===== src/rtl/loba_seq_mul_pkg.sv =====
// Shared types for the sequential LOBA multiplier: FSM states and width helpers.
package loba_seq_mul_pkg;

  localparam int LOBA_N_DEF = 16;
  localparam int LOBA_K_DEF = 4;

  typedef enum logic [2:0] {
    ST_IDLE  = 3'd0,
    ST_SPLIT = 3'd1,
    ST_MAC0  = 3'd2,
    ST_MAC1  = 3'd3,
    ST_MAC2  = 3'd4,
    ST_DONE  = 3'd5
  } state_e;

  // Width of a shift amount able to address any bit of a 2n-bit product.
  function automatic int shift_w(input int n);
    return $clog2(2 * n);
  endfunction

  // Width of a segment index inside an n-bit operand.
  function automatic int index_w(input int n);
    return $clog2(n);
  endfunction

endpackage


===== src/rtl/loba_split_comb.sv =====
// Combinational LOBA split of one operand into a high and a low K-bit segment
// with their shift positions.
module loba_split_comb
  import loba_seq_mul_pkg::*;
#(
  parameter int N  = LOBA_N_DEF,
  parameter int K  = LOBA_K_DEF,
  parameter int IW = index_w(LOBA_N_DEF)
) (
  input  logic [N-1:0]  x,
  output logic [K-1:0]  xh,
  output logic [IW-1:0] kh,
  output logic [K-1:0]  xl,
  output logic [IW-1:0] kl
);

  // Position that places the leading one at the top of a K-bit window;
  // values whose leading one sits below bit K-1 are not shifted at all.
  function automatic logic [IW-1:0] seg_shift(input logic [N-1:0] v);
    logic [IW-1:0] s;
    s = '0;
    for (int i = K - 1; i < N; i++) begin
      if (v[i]) s = IW'(i - (K - 1));
    end
    return s;
  endfunction

  logic [N-1:0] rem;

  always_comb begin
    kh  = seg_shift(x);
    xh  = K'(x >> kh);
    rem = x - (N'(xh) << kh);
    kl  = seg_shift(rem);
    xl  = K'(rem >> kl);
  end

endmodule


===== src/rtl/loba_seq_mul.sv =====
// Area-reduced LOBA approximate multiplier: one KxK multiplier and one shifter
// are reused over three MAC cycles to accumulate the LOBA partial products.
module loba_seq_mul
  import loba_seq_mul_pkg::*;
#(
  parameter int N = LOBA_N_DEF,
  parameter int K = LOBA_K_DEF
) (
  input  logic           clk,
  input  logic           rst,
  input  logic           in_valid,
  output logic           in_ready,
  input  logic [N-1:0]   A,
  input  logic [N-1:0]   B,
  output logic           out_valid,
  input  logic           out_ready,
  output logic [2*N-1:0] P,
  output logic           busy
);

  localparam int SW = shift_w(N);
  localparam int IW = index_w(N);
  localparam int PW = 2 * N;

  state_e         state_q, state_d;
  logic [N-1:0]   a_q, a_d, b_q, b_d;
  logic [K-1:0]   ah_q, ah_d, al_q, al_d, bh_q, bh_d, bl_q, bl_d;
  logic [IW-1:0]  kha_q, kha_d, kla_q, kla_d, khb_q, khb_d, klb_q, klb_d;
  logic [PW-1:0]  acc_q, acc_d;

  logic [K-1:0]   sa_h, sa_l, sb_h, sb_l;
  logic [IW-1:0]  sa_kh, sa_kl, sb_kh, sb_kl;

  loba_split_comb #(.N(N), .K(K), .IW(IW)) u_split_a (
    .x (a_q),
    .xh(sa_h),
    .kh(sa_kh),
    .xl(sa_l),
    .kl(sa_kl)
  );

  loba_split_comb #(.N(N), .K(K), .IW(IW)) u_split_b (
    .x (b_q),
    .xh(sb_h),
    .kh(sb_kh),
    .xl(sb_l),
    .kl(sb_kl)
  );

  // Shared datapath: the MAC state picks which segment pair and shift to use.
  logic [K-1:0]   mul_a, mul_b;
  logic [SW-1:0]  sh_amt;
  logic [2*K-1:0] prod;
  logic [PW-1:0]  prod_sh;

  always_comb begin
    mul_a  = '0;
    mul_b  = '0;
    sh_amt = '0;
    case (state_q)
      ST_MAC0: begin
        mul_a  = ah_q;
        mul_b  = bh_q;
        sh_amt = SW'(kha_q) + SW'(khb_q);
      end
      ST_MAC1: begin
        mul_a  = ah_q;
        mul_b  = bl_q;
        sh_amt = SW'(kha_q) + SW'(klb_q);
      end
      ST_MAC2: begin
        mul_a  = al_q;
        mul_b  = bh_q;
        sh_amt = SW'(kla_q) + SW'(khb_q);
      end
      default: ;
    endcase
    prod    = (2*K)'(mul_a) * (2*K)'(mul_b);
    prod_sh = PW'(prod) << sh_amt;
  end

  always_comb begin
    state_d = state_q;
    a_d     = a_q;
    b_d     = b_q;
    ah_d    = ah_q;
    al_d    = al_q;
    bh_d    = bh_q;
    bl_d    = bl_q;
    kha_d   = kha_q;
    kla_d   = kla_q;
    khb_d   = khb_q;
    klb_d   = klb_q;
    acc_d   = acc_q;
    case (state_q)
      ST_IDLE: begin
        if (in_valid) begin
          a_d     = A;
          b_d     = B;
          acc_d   = '0;
          state_d = ST_SPLIT;
        end
      end
      ST_SPLIT: begin
        ah_d    = sa_h;
        al_d    = sa_l;
        kha_d   = sa_kh;
        kla_d   = sa_kl;
        bh_d    = sb_h;
        bl_d    = sb_l;
        khb_d   = sb_kh;
        klb_d   = sb_kl;
        state_d = ST_MAC0;
      end
      ST_MAC0: begin
        acc_d   = acc_q + prod_sh;
        state_d = ST_MAC1;
      end
      ST_MAC1: begin
        acc_d   = acc_q + prod_sh;
        state_d = ST_MAC2;
      end
      ST_MAC2: begin
        acc_d   = acc_q + prod_sh;
        state_d = ST_DONE;
      end
      ST_DONE: begin
        if (out_ready) state_d = ST_IDLE;
      end
      default: state_d = ST_IDLE;
    endcase
  end

  always_ff @(posedge clk or posedge rst) begin
    if (rst) begin
      state_q <= ST_IDLE;
      a_q     <= '0;
      b_q     <= '0;
      ah_q    <= '0;
      al_q    <= '0;
      bh_q    <= '0;
      bl_q    <= '0;
      kha_q   <= '0;
      kla_q   <= '0;
      khb_q   <= '0;
      klb_q   <= '0;
      acc_q   <= '0;
    end else begin
      state_q <= state_d;
      a_q     <= a_d;
      b_q     <= b_d;
      ah_q    <= ah_d;
      al_q    <= al_d;
      bh_q    <= bh_d;
      bl_q    <= bl_d;
      kha_q   <= kha_d;
      kla_q   <= kla_d;
      khb_q   <= khb_d;
      klb_q   <= klb_d;
      acc_q   <= acc_d;
    end
  end

  // All handshake outputs come straight from registered state.
  assign in_ready  = (state_q == ST_IDLE);
  assign out_valid = (state_q == ST_DONE);
  assign busy      = (state_q != ST_IDLE);
  assign P         = acc_q;

endmodule

===== config.mk =====
export PLATFORM = asap7
export DESIGN_NAME = loba_seq_mul
export DESIGN_NICKNAME = d
export VERILOG_FILES = /design/src/rtl/loba_seq_mul_pkg.sv /design/src/rtl/loba_split_comb.sv /design/src/rtl/loba_seq_mul.sv
export SDC_FILE = /design/constraint.sdc
export NUM_CORES = 1
export LEC_CHECK = 0
export ABC_AREA = 1
export BUFFER_PORTS_ARGS = -buffer_cell BUFx2_ASAP7_75t_R
export CAP_MARGIN = 20
export CORE_ASPECT_RATIO = 1.1
export CORE_MARGIN = 1.2
export CORE_UTILIZATION = 55
export CORNER = TC
export CTS_BUF_LIST = BUFx4_ASAP7_75t_R BUFx8_ASAP7_75t_R
export CTS_CLUSTER_SIZE = 30
export DETAILED_ROUTE_END_ITERATION = 16
export GPL_TIMING_DRIVEN = 0
export PLACE_DENSITY = 0.75
export SYNTH_ARGS = -nofsm -noshare
export SYNTH_HDL_FRONTEND = slang
export SYNTH_SLANG_ARGS = --single-unit

===== constraint.sdc =====
# times in ps, capacitances in fF
create_clock -name clk -period 1685 [get_ports clk]
set_input_delay 168.5 -clock clk [delete_from_list [all_inputs] [get_ports clk]]
set_output_delay 168.5 -clock clk [all_outputs]
set_load 0.5 [all_outputs]

* Yosys cells after proc, flatten, opt, wreduce, memory -nomap -nowiden
Cells that the tools add are included. Widths: inputs -> output; s select.
Storage, ports and cells: register bits after elaboration 99, input port bits 36, output and inout port bits 35, word-level logic and storage cells 98
Operators by class: add/sub/neg operators 6, multipliers 1, eq/ne operators 7, shift-type cells 7, mux-type cells 56, reduce and logical (&&, ||, !) cells 9
Operators by type and width (count):
- $mux 4 | 20
- $pmux 32 s2 | 1
- $shr 16x4->4 | 4
- $mux 3 | 18
- $add 32x32->32 | 1
- $mux 32 | 1
- $shl 4x4->16 | 2
- $shl 8x5->32 | 1
- $sub 16x16->16 | 2
- $pmux 3 s6 | 1
- $mux 2 | 8
- $pmux 4 s2 | 2
- $add 4x4->5 | 3
- $pmux 5 s3 | 1
- $mul 4x4->8 | 1
- $eq 3x2->1 const B | 2
- $eq 3x3->1 const B | 2
- $reduce_and 2->1 | 3
- $mux 1 | 4
- $reduce_or 2->1 | 2
- $eq 3x1->1 const B | 1
- $logic_not 3->1 | 1
- $reduce_bool 3->1 | 1
- $reduce_or 3->1 | 1
- other kinds (3) | 3

* Longest topological paths before layout
Gate-level depths: netlist of run 1.
depth in word-level cells 28, mapped depth 35, gate-level depth less buffers 35

* Modules after synthesis
From an unflattened synthesis of run 1, not the netlist that was laid out.
Unflattened totals: cells, all modules 1790, area, all modules 199.454 um2
By module, submodules not included:
- loba_seq_mul | times used 1, cells each 1176, area each 140.289 um2, sequential area each 37.529 um2
- loba_split_comb | times used 2, cells each 307, area each 29.583 um2, sequential area each 0.000 um2

* Worst setup path before layout of run 1
Ideal clock, no wire load.
path type reg2reg, start point register state_q[0], end point register acc_q[27], in the netlist P[27], arrival time 802.7 ps, data required time 1658.9 ps, setup slack 856.2 ps, cell stages (with the launch flop) 31, cells stage by stage DFFASRHQNx1 > AND3x4 > BUFx12f > AND2x2 > AO21x1 > OR2x2 > FAx1 > FAx1 > AND2x2 > OA21x2 > BUFx2 > INVx1 > BUFx4f > BUFx2 > OR5x1 > FAx1 > FAx1 > FAx1 > INVx1 > FAx1 > INVx1 > OAI21x1 > NAND2x1 > AOI21x1 > NAND3x1 > NAND2x1 > INVx3 > NOR2x2 > OAI21x1 > NAND2x1 > OAI21x1
Between the ends: word-level cells in the longest chain between the ends 7, elaborated cells between the ends (all ways) 17
RTL lines:
- start: declaration | line loba_seq_mul.sv:25 | state_e state_q, state_d;
- start signal: assignment | line loba_seq_mul.sv:149 | state_q <= state_d;
- $eq 3x2->1 / $eq 3x3->1 (equally long branches) | line loba_seq_mul.sv:60, loba_seq_mul.sv:95
- $reduce_or 2->1 (no line)
- $pmux 4 s2 | line loba_seq_mul.sv:60 | case (state_q)
- $mul 4x4->8 | line loba_seq_mul.sv:78 | prod = (2*K)'(mul_a) * (2*K)'(mul_b);
- $shl 8x5->32 | line loba_seq_mul.sv:79 | prod_sh = PW'(prod) << sh_amt;
- $add 32x32->32 | line loba_seq_mul.sv:116, loba_seq_mul.sv:120, loba_seq_mul.sv:124
- $pmux 32 s2 | line loba_seq_mul.sv:95 | case (state_q)
- end signal: assignment | line loba_seq_mul.sv:147 | acc_q <= '0;
- end signal: assignment | line loba_seq_mul.sv:160 | acc_q <= acc_d;
- end: declaration | line loba_seq_mul.sv:29 | logic [PW-1:0] acc_q, acc_d;
Parallel ways exist; a longest one is shown, timed or not. A chain may end at the register's enable or synchronous reset.

* Final worst setup path of run 1
Ends and elaborated chain as after synthesis.

==> results.ini, run 1 <==
[placed_design]
pre_cts_slack_ps = 784
dpl.hpwl_um = 3500
post_dp_cell_area_um2 = 202
gp_congestion = 0.580
dp.cells = 1973
io_buffers = 70

[layout]
instances_no_fill = 1989
area_growth_pct = 8.70
final_core_util = 0.606
fill_cells = 1891
fin_area_um2 = 203
regArea_um2 = 37.5
multiInputGateArea_um2 = 132
drive_above_1_share = 0.195
antenna_cells = 0
nets = 1891

[logic_synthesis]
yosys-top-cells-area = DFFASRHQNx1 (20%), OAI21x1 (13%), AOI21x1 (12%), NAND2x1 (8.4%), NOR2x1 (7.4%)
yosys.area_share.xor_xnor = 0.0258
synth-simple-area-share = 0.311
synth_compound_area_frac = 0.349
synth-seq-cells = 99
avgSynthCellArea_um2 = 0.113
synth.distinct_cells = 43
yosys.area.top_type = DFFASRHQNx1
yosysTopAreaCellShare = 0.201
synth_comb_area_leader = compound AO/OA/AOI/OAI gates
ys.warnings.count = 1
synth_fa_ha_area_frac = 0.0170
syn_area_um2 = 187
postSynthCellCount = 1661
seq_area_frac_synth = 0.201
async_reset_ff_frac = 1.00
ys_dominant_reg_cell = DFFASRHQNx1

[route]
via_count = 14400
firstDrtPassIters = 4
vias_per_cell = 7.26
drtIter0Drc = 248
routed_wl_um = 4090
routedWlPerCell_um = 2.05
antenna_left = 0
remaining_drc_errors = 0

[power_and_ir_drop]
p_int_uw = 379
power.switching_uw = 553
p_comb_frac = 0.805
seq_power_share = 0.152
p_leak_uw = 0.159
ir_drop_v = 0.00140
power.density_nw_per_um2 = 4590
clkPwrFrac = 0.043
switching_share = 0.593

[grt]
grt_pass1_vias = 13200
grt_max_degree = 46
grt_pass1_wl_um = 6600
grtUsageTotal = 0.114
grt_overflow = 0

[sta]
fin_crit_sh = 0.541
finClkSkew_ps = 5.96
setup_ws_ps = 774
hold_viol = 0
setup_tns_ps = 0
rsz0062_at_grt = false
slew-limit-headroom = 0.651
finalCriticalPeriod_ps = 911
finalSetupViolations = 0
tightest_slew_ps = 112
maxSlewViolCount = 0
max_freq_mhz = 1100

[clock_tree]
h-tree-depth = 3
post-cts-setup-buffer-count = 0
path_clk_slew_ps = 34
clock_sinks = 99
cts.repair.resized = 0
clockRootBuffer = BUFx4
clk_latency_ps = 70
cts_tree = built
cts_buffer_depth = 2
holdBufCountCts = 0
cts_inserted_buffers = 9

[critical_path]
end_kind = flip-flop
crit_path_top_delay_cell = DFFASRHQNx1
required_ps = 1737
path_max_fanout = 10
cpMostUsedCell = FAx1
startpoint_type = flip-flop
max_stage_delay_ps = 96
worstSetupPathType = reg2reg
crit_arrival_ps = 963

[die]
start_util = 0.558
die_area_um2 = 435
core_area_um2 = 335
io_pins = 71
dieWidth_um = 20.0
chipHeight_um = 21.7
fp-row-count = 71

[hold_path]
hold_path_class = reg2reg

[run_status]
status = completed

[flow_run]
drv_cap = 0

metal layers:
metal  vias up  GRT usage  wire, um
M2        8075      0.240      1410
M4          59     0.0188       300
M5           0     0.0159        64
M3         673      0.270      2310
M1        5638          -         -
M7           -          0         0
M6           0          0         0
cells in the final DEF, fill, tap and decap left out, types with 59 or more instances in the layout:
| master | count |
|---|---|
| OAI21x1 | 212 |
| NOR2x1 | 158 |
| AO21x1 | 112 |
| BUFx2 | 121 |
| AND2x2 | 67 |
| AOI21x1 | 197 |
| TIEHIx1 | 99 |
| NAND2x1 | 179 |
| INVx1 | 258 |
| DFFASRHQNx1 | 99 |
| AND3x1 | 59 |
sequential cells by signal, summed over array words and instances, names as in the netlist:
name     flops
kla_q        4
a_q         16
P           32
bh_q         4
klb_q        4
state_q      3
kha_q        4
khb_q        4
ah_q         4
b_q         16
bl_q         4
al_q         4
power by group through the flow:
stage          Combinational [uW]  Sequential, uW  Clock [uW]
2_1_floorplan                 661             139           0
4_1_cts                       749             142        41.0
5_1_grt                       786             144        42.9
6_report                      750             142        40.6
3_5_place_dp                  748             144           0
3_3_place_gp                  739             144           0
kinds of logic after synthesis:
logic type | after synthesis
xor gates and xnor gates | 30
other | 1
buffers and inverters | 342
adders and majority gates | 17
AOI/OAI and AO/OA | 585
and+or+nand+nor | 587
DFF | 99
area by class of cell:
type                    count  area share
multi-input cells        1219       0.647
flip-flops and latches     99       0.185
inverters                 277      0.0615
repair buffers             72      0.0294
plain buffers              65      0.0270
tie cells                  99      0.0213
well taps                 142      0.0204
clock buffers              10     0.00502
clock inverters             6     0.00401
per-stage QoR:
| step | power (uW) | hold slack [ps] |
|---|---|---|
| 2_1_floorplan | 799 | 54.3 |
| 3_3_place_gp | 883 | 56.1 |
| 3_5_place_dp | 892 | 56.1 |
| 4_1_cts | 931 | 54.6 |
| 5_1_grt | 973 | 55.3 |
| 6_report | 933 | 54.7 |
worst paths after layout:
path	endpoint	cells past startpoint	from	slack [ps]
hold / removal	P[2]	1	P[2]	55
max in group asynchronous	khb_q[3]	3	rst	1497
hold reg to reg	P[2]	1	P[2]	55
min in group asynchronous	a_q[5]	2	rst	103
setup reg to reg	P[27]	30	state_q[0]	774
setup / recovery	P[27]	30	state_q[0]	774
cell usage after synthesis (3+ instances only):
library cell,instances
AND3x1,59
INVx1,259
FAx1,13
OA21x2,27
OAI21x1,212
INVx3,5
AO22x1,4
AOI21x1,197
AO32x1,7
MAJx2,4
XOR2x2,27
AOI22x1,6
AO21x1,112
DFFASRHQNx1,99
NAND3x1,32
NAND2x2,18
BUFx4f,3
AND2x4,4
NOR2x1,158
BUFx3,5
OR2x2,10
BUFx2,51
OR3x1,15
INVx2,12
AND2x2,67
NOR2x2,23
OAI22x1,15
NOR3x1,18
NAND2x1,179
worst max-delay path, delay by kind of cell, from the launching register on:
family	cells	cell delay (ps)
adders and majority gates	6	184
buffers and inverters	8	223
DFF	1	96
AOI/OAI and AO/OA	6	107
and+or+nand+nor	10	273
No activity file was read; power rests on OpenSTA's default activity.
==> inputs of run 2 (changes only) <==
PLACE_DENSITY = 0.78   (was 0.75)
clock period = 770 ps   (was 1685 ps; I/O delays follow)
==> results.ini, run 2 (same netlist as run 1, synthesis figures left out) <==
[run_status]
status = finished, violations left
violations = setup timing

[die]
core_area_um2 = 335
chipHeight_um = 21.7
dieWidth_um = 20.0
io_pins = 71
fp-row-count = 71
die_area_um2 = 435
start_util = 0.558

[layout]
drive_above_1_share = 0.264
fin_area_um2 = 216
regArea_um2 = 37.5
antenna_cells = 0
mostFrequentLayoutCells = INVx1 (240), OAI21x1 (212), AOI21x1 (197)
largest_register_ff_count = 32
nets = 2001
area_growth_pct = 15.6
multiInputGateArea_um2 = 134
final_common_cell = INVx1
fill_cells = 1702
instances_no_fill = 2099

[placed_design]
gp_congestion = 0.587
dp.cells = 1973
pre_cts_slack_ps = -121
dpl.hpwl_um = 3450
post_dp_cell_area_um2 = 202
io_buffers = 70

[sta]
rsz0062_at_grt = true
fin_hold_ws_ps = 19.0
tightest_slew_ps = 109
slew-limit-headroom = 0.660
finalSetupViolations = 24
finClkSkew_ps = 7.23
hold_viol = 0
fin_crit_sh = 1.08
max_freq_mhz = 1200
maxSlewViolCount = 0
finalCriticalPeriod_ps = 831
setup_ws_ps = -60.8

[route]
routed_wl_um = 4340
firstDrtPassIters = 4
remaining_drc_errors = 0
drtIter0Drc = 346
antenna_left = 0
routedWlPerCell_um = 2.07
vias_per_cell = 7.17
via_count = 15000

[clock_tree]
clock_sinks = 99
h-tree-depth = 3
holdBufCountCts = 0
cts_buffer_depth = 2
clk_latency_ps = 72
cts_inserted_buffers = 9
clockRootBuffer = BUFx4
cts_tree = built
path_clk_slew_ps = 36

[critical_path]
startpoint_type = flip-flop
path_max_fanout = 6
crit_path_top_delay_cell = DFFASRHQNx1
end_kind = flip-flop
crit_arrival_ps = 883
worstSetupPathType = reg2reg
max_stage_delay_ps = 82
required_ps = 822

[power_and_ir_drop]
ir_drop_v = 0.00357
power.density_nw_per_um2 = 9900
p_leak_uw = 0.186

[flow_run]
drv_cap = 0

[grt]
grt_max_degree = 46
grt_overflow = 0
grt_pass1_wl_um = 6880
grtUsageTotal = 0.119
grt_pass1_vias = 14000

[hold_path]
hold_path_class = in2async

[run 2: final cells by class]
cell class                 count  area share
buffer                        63      0.0260
tie                           99      0.0200
clock buffer                  10     0.00506
clock inverter                 6     0.00485
inverter                     277      0.0598
multi-input combinational   1219       0.618
tap                          142      0.0191
sequential                    99       0.173
timing repair buffer         184      0.0738
[run 2: routing by layer]
layer | vias up | GRT usage | wire (um)
M7 | - | 0 | 0
M6 | 0 | 0 | 0
M5 | 0 | 0.0165 | 78
M4 | 59 | 0.0198 | 381
M3 | 854 | 0.277 | 2430
M2 | 8279 | 0.254 | 1450
M1 | 5856 | - | -
[run 2: per-stage QoR]
| step | total power, uW | setup TNS [ps] | utilization |
|---|---|---|---|
| 2_1_floorplan | 1750 | -722 | - |
| 4_1_cts | 2110 | -921 | 0.635 |
| 3_3_place_gp | 1930 | -2298 | 0.600 |
| 5_1_grt | 2230 | -2101 | 0.645 |
| 6_report | 2140 | -1211 | 0.645 |
| 3_5_place_dp | 1950 | -2530 | 0.602 |
[run 2: repair_timing]
item	4_1_cts	5_1_grt
setup endpoints to repair	27	26
gates cloned	1	0
pin swaps	86	66
setup buffers	81	32
resized for setup	48	13
endpoints found under the hold margin	0	0
[run 2: worst paths after layout]
kind / to / cells past startpoint / start / slack [ps]
setup / recovery: P[27] / 35 / state_q[1] / -61
hold / removal: P[18] / 2 / rst / 19
setup reg to reg: P[27] / 35 / state_q[1] / -61
hold reg to reg: P[2] / 1 / P[2] / 56
max in group asynchronous: state_q[2] / 3 / rst / 657
min in group clk: a_q[13] / 2 / A[13] / 23
[run 2: where the power goes]
part | leakage, uW | switching (uW) | total [uW] | internal [uW]
logic | 0.167 | 1120 | 1740 | 623
clock network | 0.00218 | 61.8 | 93.0 | 31.2
registers | 0.0161 | 70.5 | 309 | 239
total | 0.186 | 1250 | 2140 | 893
[run 2: critical path, delay by kind of cell, from the launching register on]
kind	cells	cell delay [ps]
flops	1	82
xor+xnor	1	37
simple gates	14	286
fa+ha+maj	2	71
buf+inv	8	150
compound gates	10	176
==> inputs of run 3 (changes only) <==
CORE_ASPECT_RATIO = 0.5   (was 1.1)
==> results.ini, run 3 (same netlist as run 1, synthesis figures left out) <==
[run_status]
status = finished, violations left
violations = setup timing

[clock_tree]
clk_latency_ps = 62
clockRootBuffer = BUFx8
path_clk_slew_ps = 21
cts_buffer_depth = 2
cts_inserted_buffers = 9
cts_tree = built
holdBufCountCts = 0
clock_sinks = 99
h-tree-depth = 3

[die]
chipHeight_um = 15.4
io_pins = 71
die_area_um2 = 440
start_util = 0.566
fp-row-count = 47
core_area_um2 = 330
dieWidth_um = 28.5

[critical_path]
crit_path_top_delay_cell = DFFASRHQNx1
startpoint_type = flip-flop
crit_arrival_ps = 869
path_max_fanout = 5
worstSetupPathType = reg2reg
required_ps = 811
end_kind = flip-flop
max_stage_delay_ps = 62

[route]
routedWlPerCell_um = 2.05
firstDrtPassIters = 4
drtIter0Drc = 210
antenna_left = 0
remaining_drc_errors = 0
via_count = 15000
routed_wl_um = 4270
vias_per_cell = 7.22

[sta]
fin_crit_sh = 1.07
finalCriticalPeriod_ps = 827
finalSetupViolations = 25
hold_viol = 0
slew-limit-headroom = 0.627
finClkSkew_ps = 6.19
setup_ws_ps = -57.2
setup_tns_ps = -925
fin_hold_ws_ps = 34.6
max_freq_mhz = 1210
maxSlewViolCount = 0
tightest_slew_ps = 119
rsz0062_at_grt = true

[layout]
largest_register_ff_count = 32
instances_no_fill = 2083
drive_above_1_share = 0.269
final_core_util = 0.658
fill_cells = 1799
final_common_cell = INVx1
antenna_cells = 0
mostFrequentLayoutCells = INVx1 (240), OAI21x1 (212), AOI21x1 (197)
multiInputGateArea_um2 = 134
nets = 2009
area_growth_pct = 16.2
regArea_um2 = 37.5

[power_and_ir_drop]
p_comb_frac = 0.806
p_leak_uw = 0.189
power.density_nw_per_um2 = 10000
power.switching_uw = 1250
seq_power_share = 0.143
clkPwrFrac = 0.052
ir_drop_v = 0.00343
switching_share = 0.576
p_int_uw = 923

[grt]
grt_max_degree = 48
grt_overflow = 0
grtUsageTotal = 0.117
grt_pass1_wl_um = 6750
grt_pass1_vias = 13500

[flow_run]
drv_cap = 0

[placed_design]
gp_congestion = 0.625
dpl.hpwl_um = 3390
dp.cells = 1949
pre_cts_slack_ps = -121
io_buffers = 70

[hold_path]
hold_path_class = in2async

run 3: worst max-delay path: cells and delay by family, from the launching register on:
kind | cells | cell delay [ps]
compound gates | 6 | 100
simple gates | 10 | 226
xor+xnor | 1 | 37
buf+inv | 11 | 211
flops | 1 | 62
fa+ha+maj | 5 | 165
run 3: area by class of cell:
class	count	share of cell area
multi-input cells	1219	0.616
flip-flops and latches	99	0.173
repair buffers	192	0.0776
inverters	277	0.0596
plain buffers	63	0.0265
tie cells	99	0.0199
well taps	118	0.0158
clock buffers	9	0.00724
clock inverters	7	0.00463
run 3: routing by layer:
| metal | part of all wire | track usage | wire, um | vias to the layer above |
|---|---|---|---|---|
| M1 | - | - | - | 5870 |
| M2 | 0.37 | 0.283 | 1590 | 8250 |
| M3 | 0.51 | 0.245 | 2180 | 840 |
| M4 | 0.098 | 0.0200 | 418 | 79 |
| M5 | 0.016 | 0.0142 | 68 | 0 |
| M6 | 0 | 0 | 0 | 0 |
| M7 | 0 | 0 | 0 | - |
run 3: power groups by stage:
stage / Combinational, uW / Clock (uW) / Sequential, uW
after global routing: 1830 / 118 / 314
final: 1750 / 113 / 310
after CTS: 1730 / 113 / 309
after detailed placement: 1640 / 0 / 315
after global placement: 1620 / 0 / 315
after floorplan: 1450 / 0 / 303
run 3: worst paths after layout:
kind                            start       to  slack [ps]  cells past startpoint
max                        state_q[2]    P[18]         -57                     33
min                               rst     P[1]          35                      2
max reg2reg                state_q[2]    P[18]         -57                     33
min reg2reg                      P[2]     P[2]          55                      1
max in group asynchronous         rst   b_q[2]         640                      3
min in group clk                A[13]  a_q[13]          35                      2
run 3: timing repair:
action / in CTS / in global routing
gates resized for setup: 51 / 21
setup buffers: 92 / 30
pin swaps: 137 / 80
setup endpoints to repair: 27 / 26
run 3: through the flow:
step / total power (uW) / area [um2]
global route: 2260 / 217
detailed placement: 1950 / 201
CTS: 2150 / 214
finish: 2180 / 217
floorplan: 1750 / 192
global placement: 1940 / 201
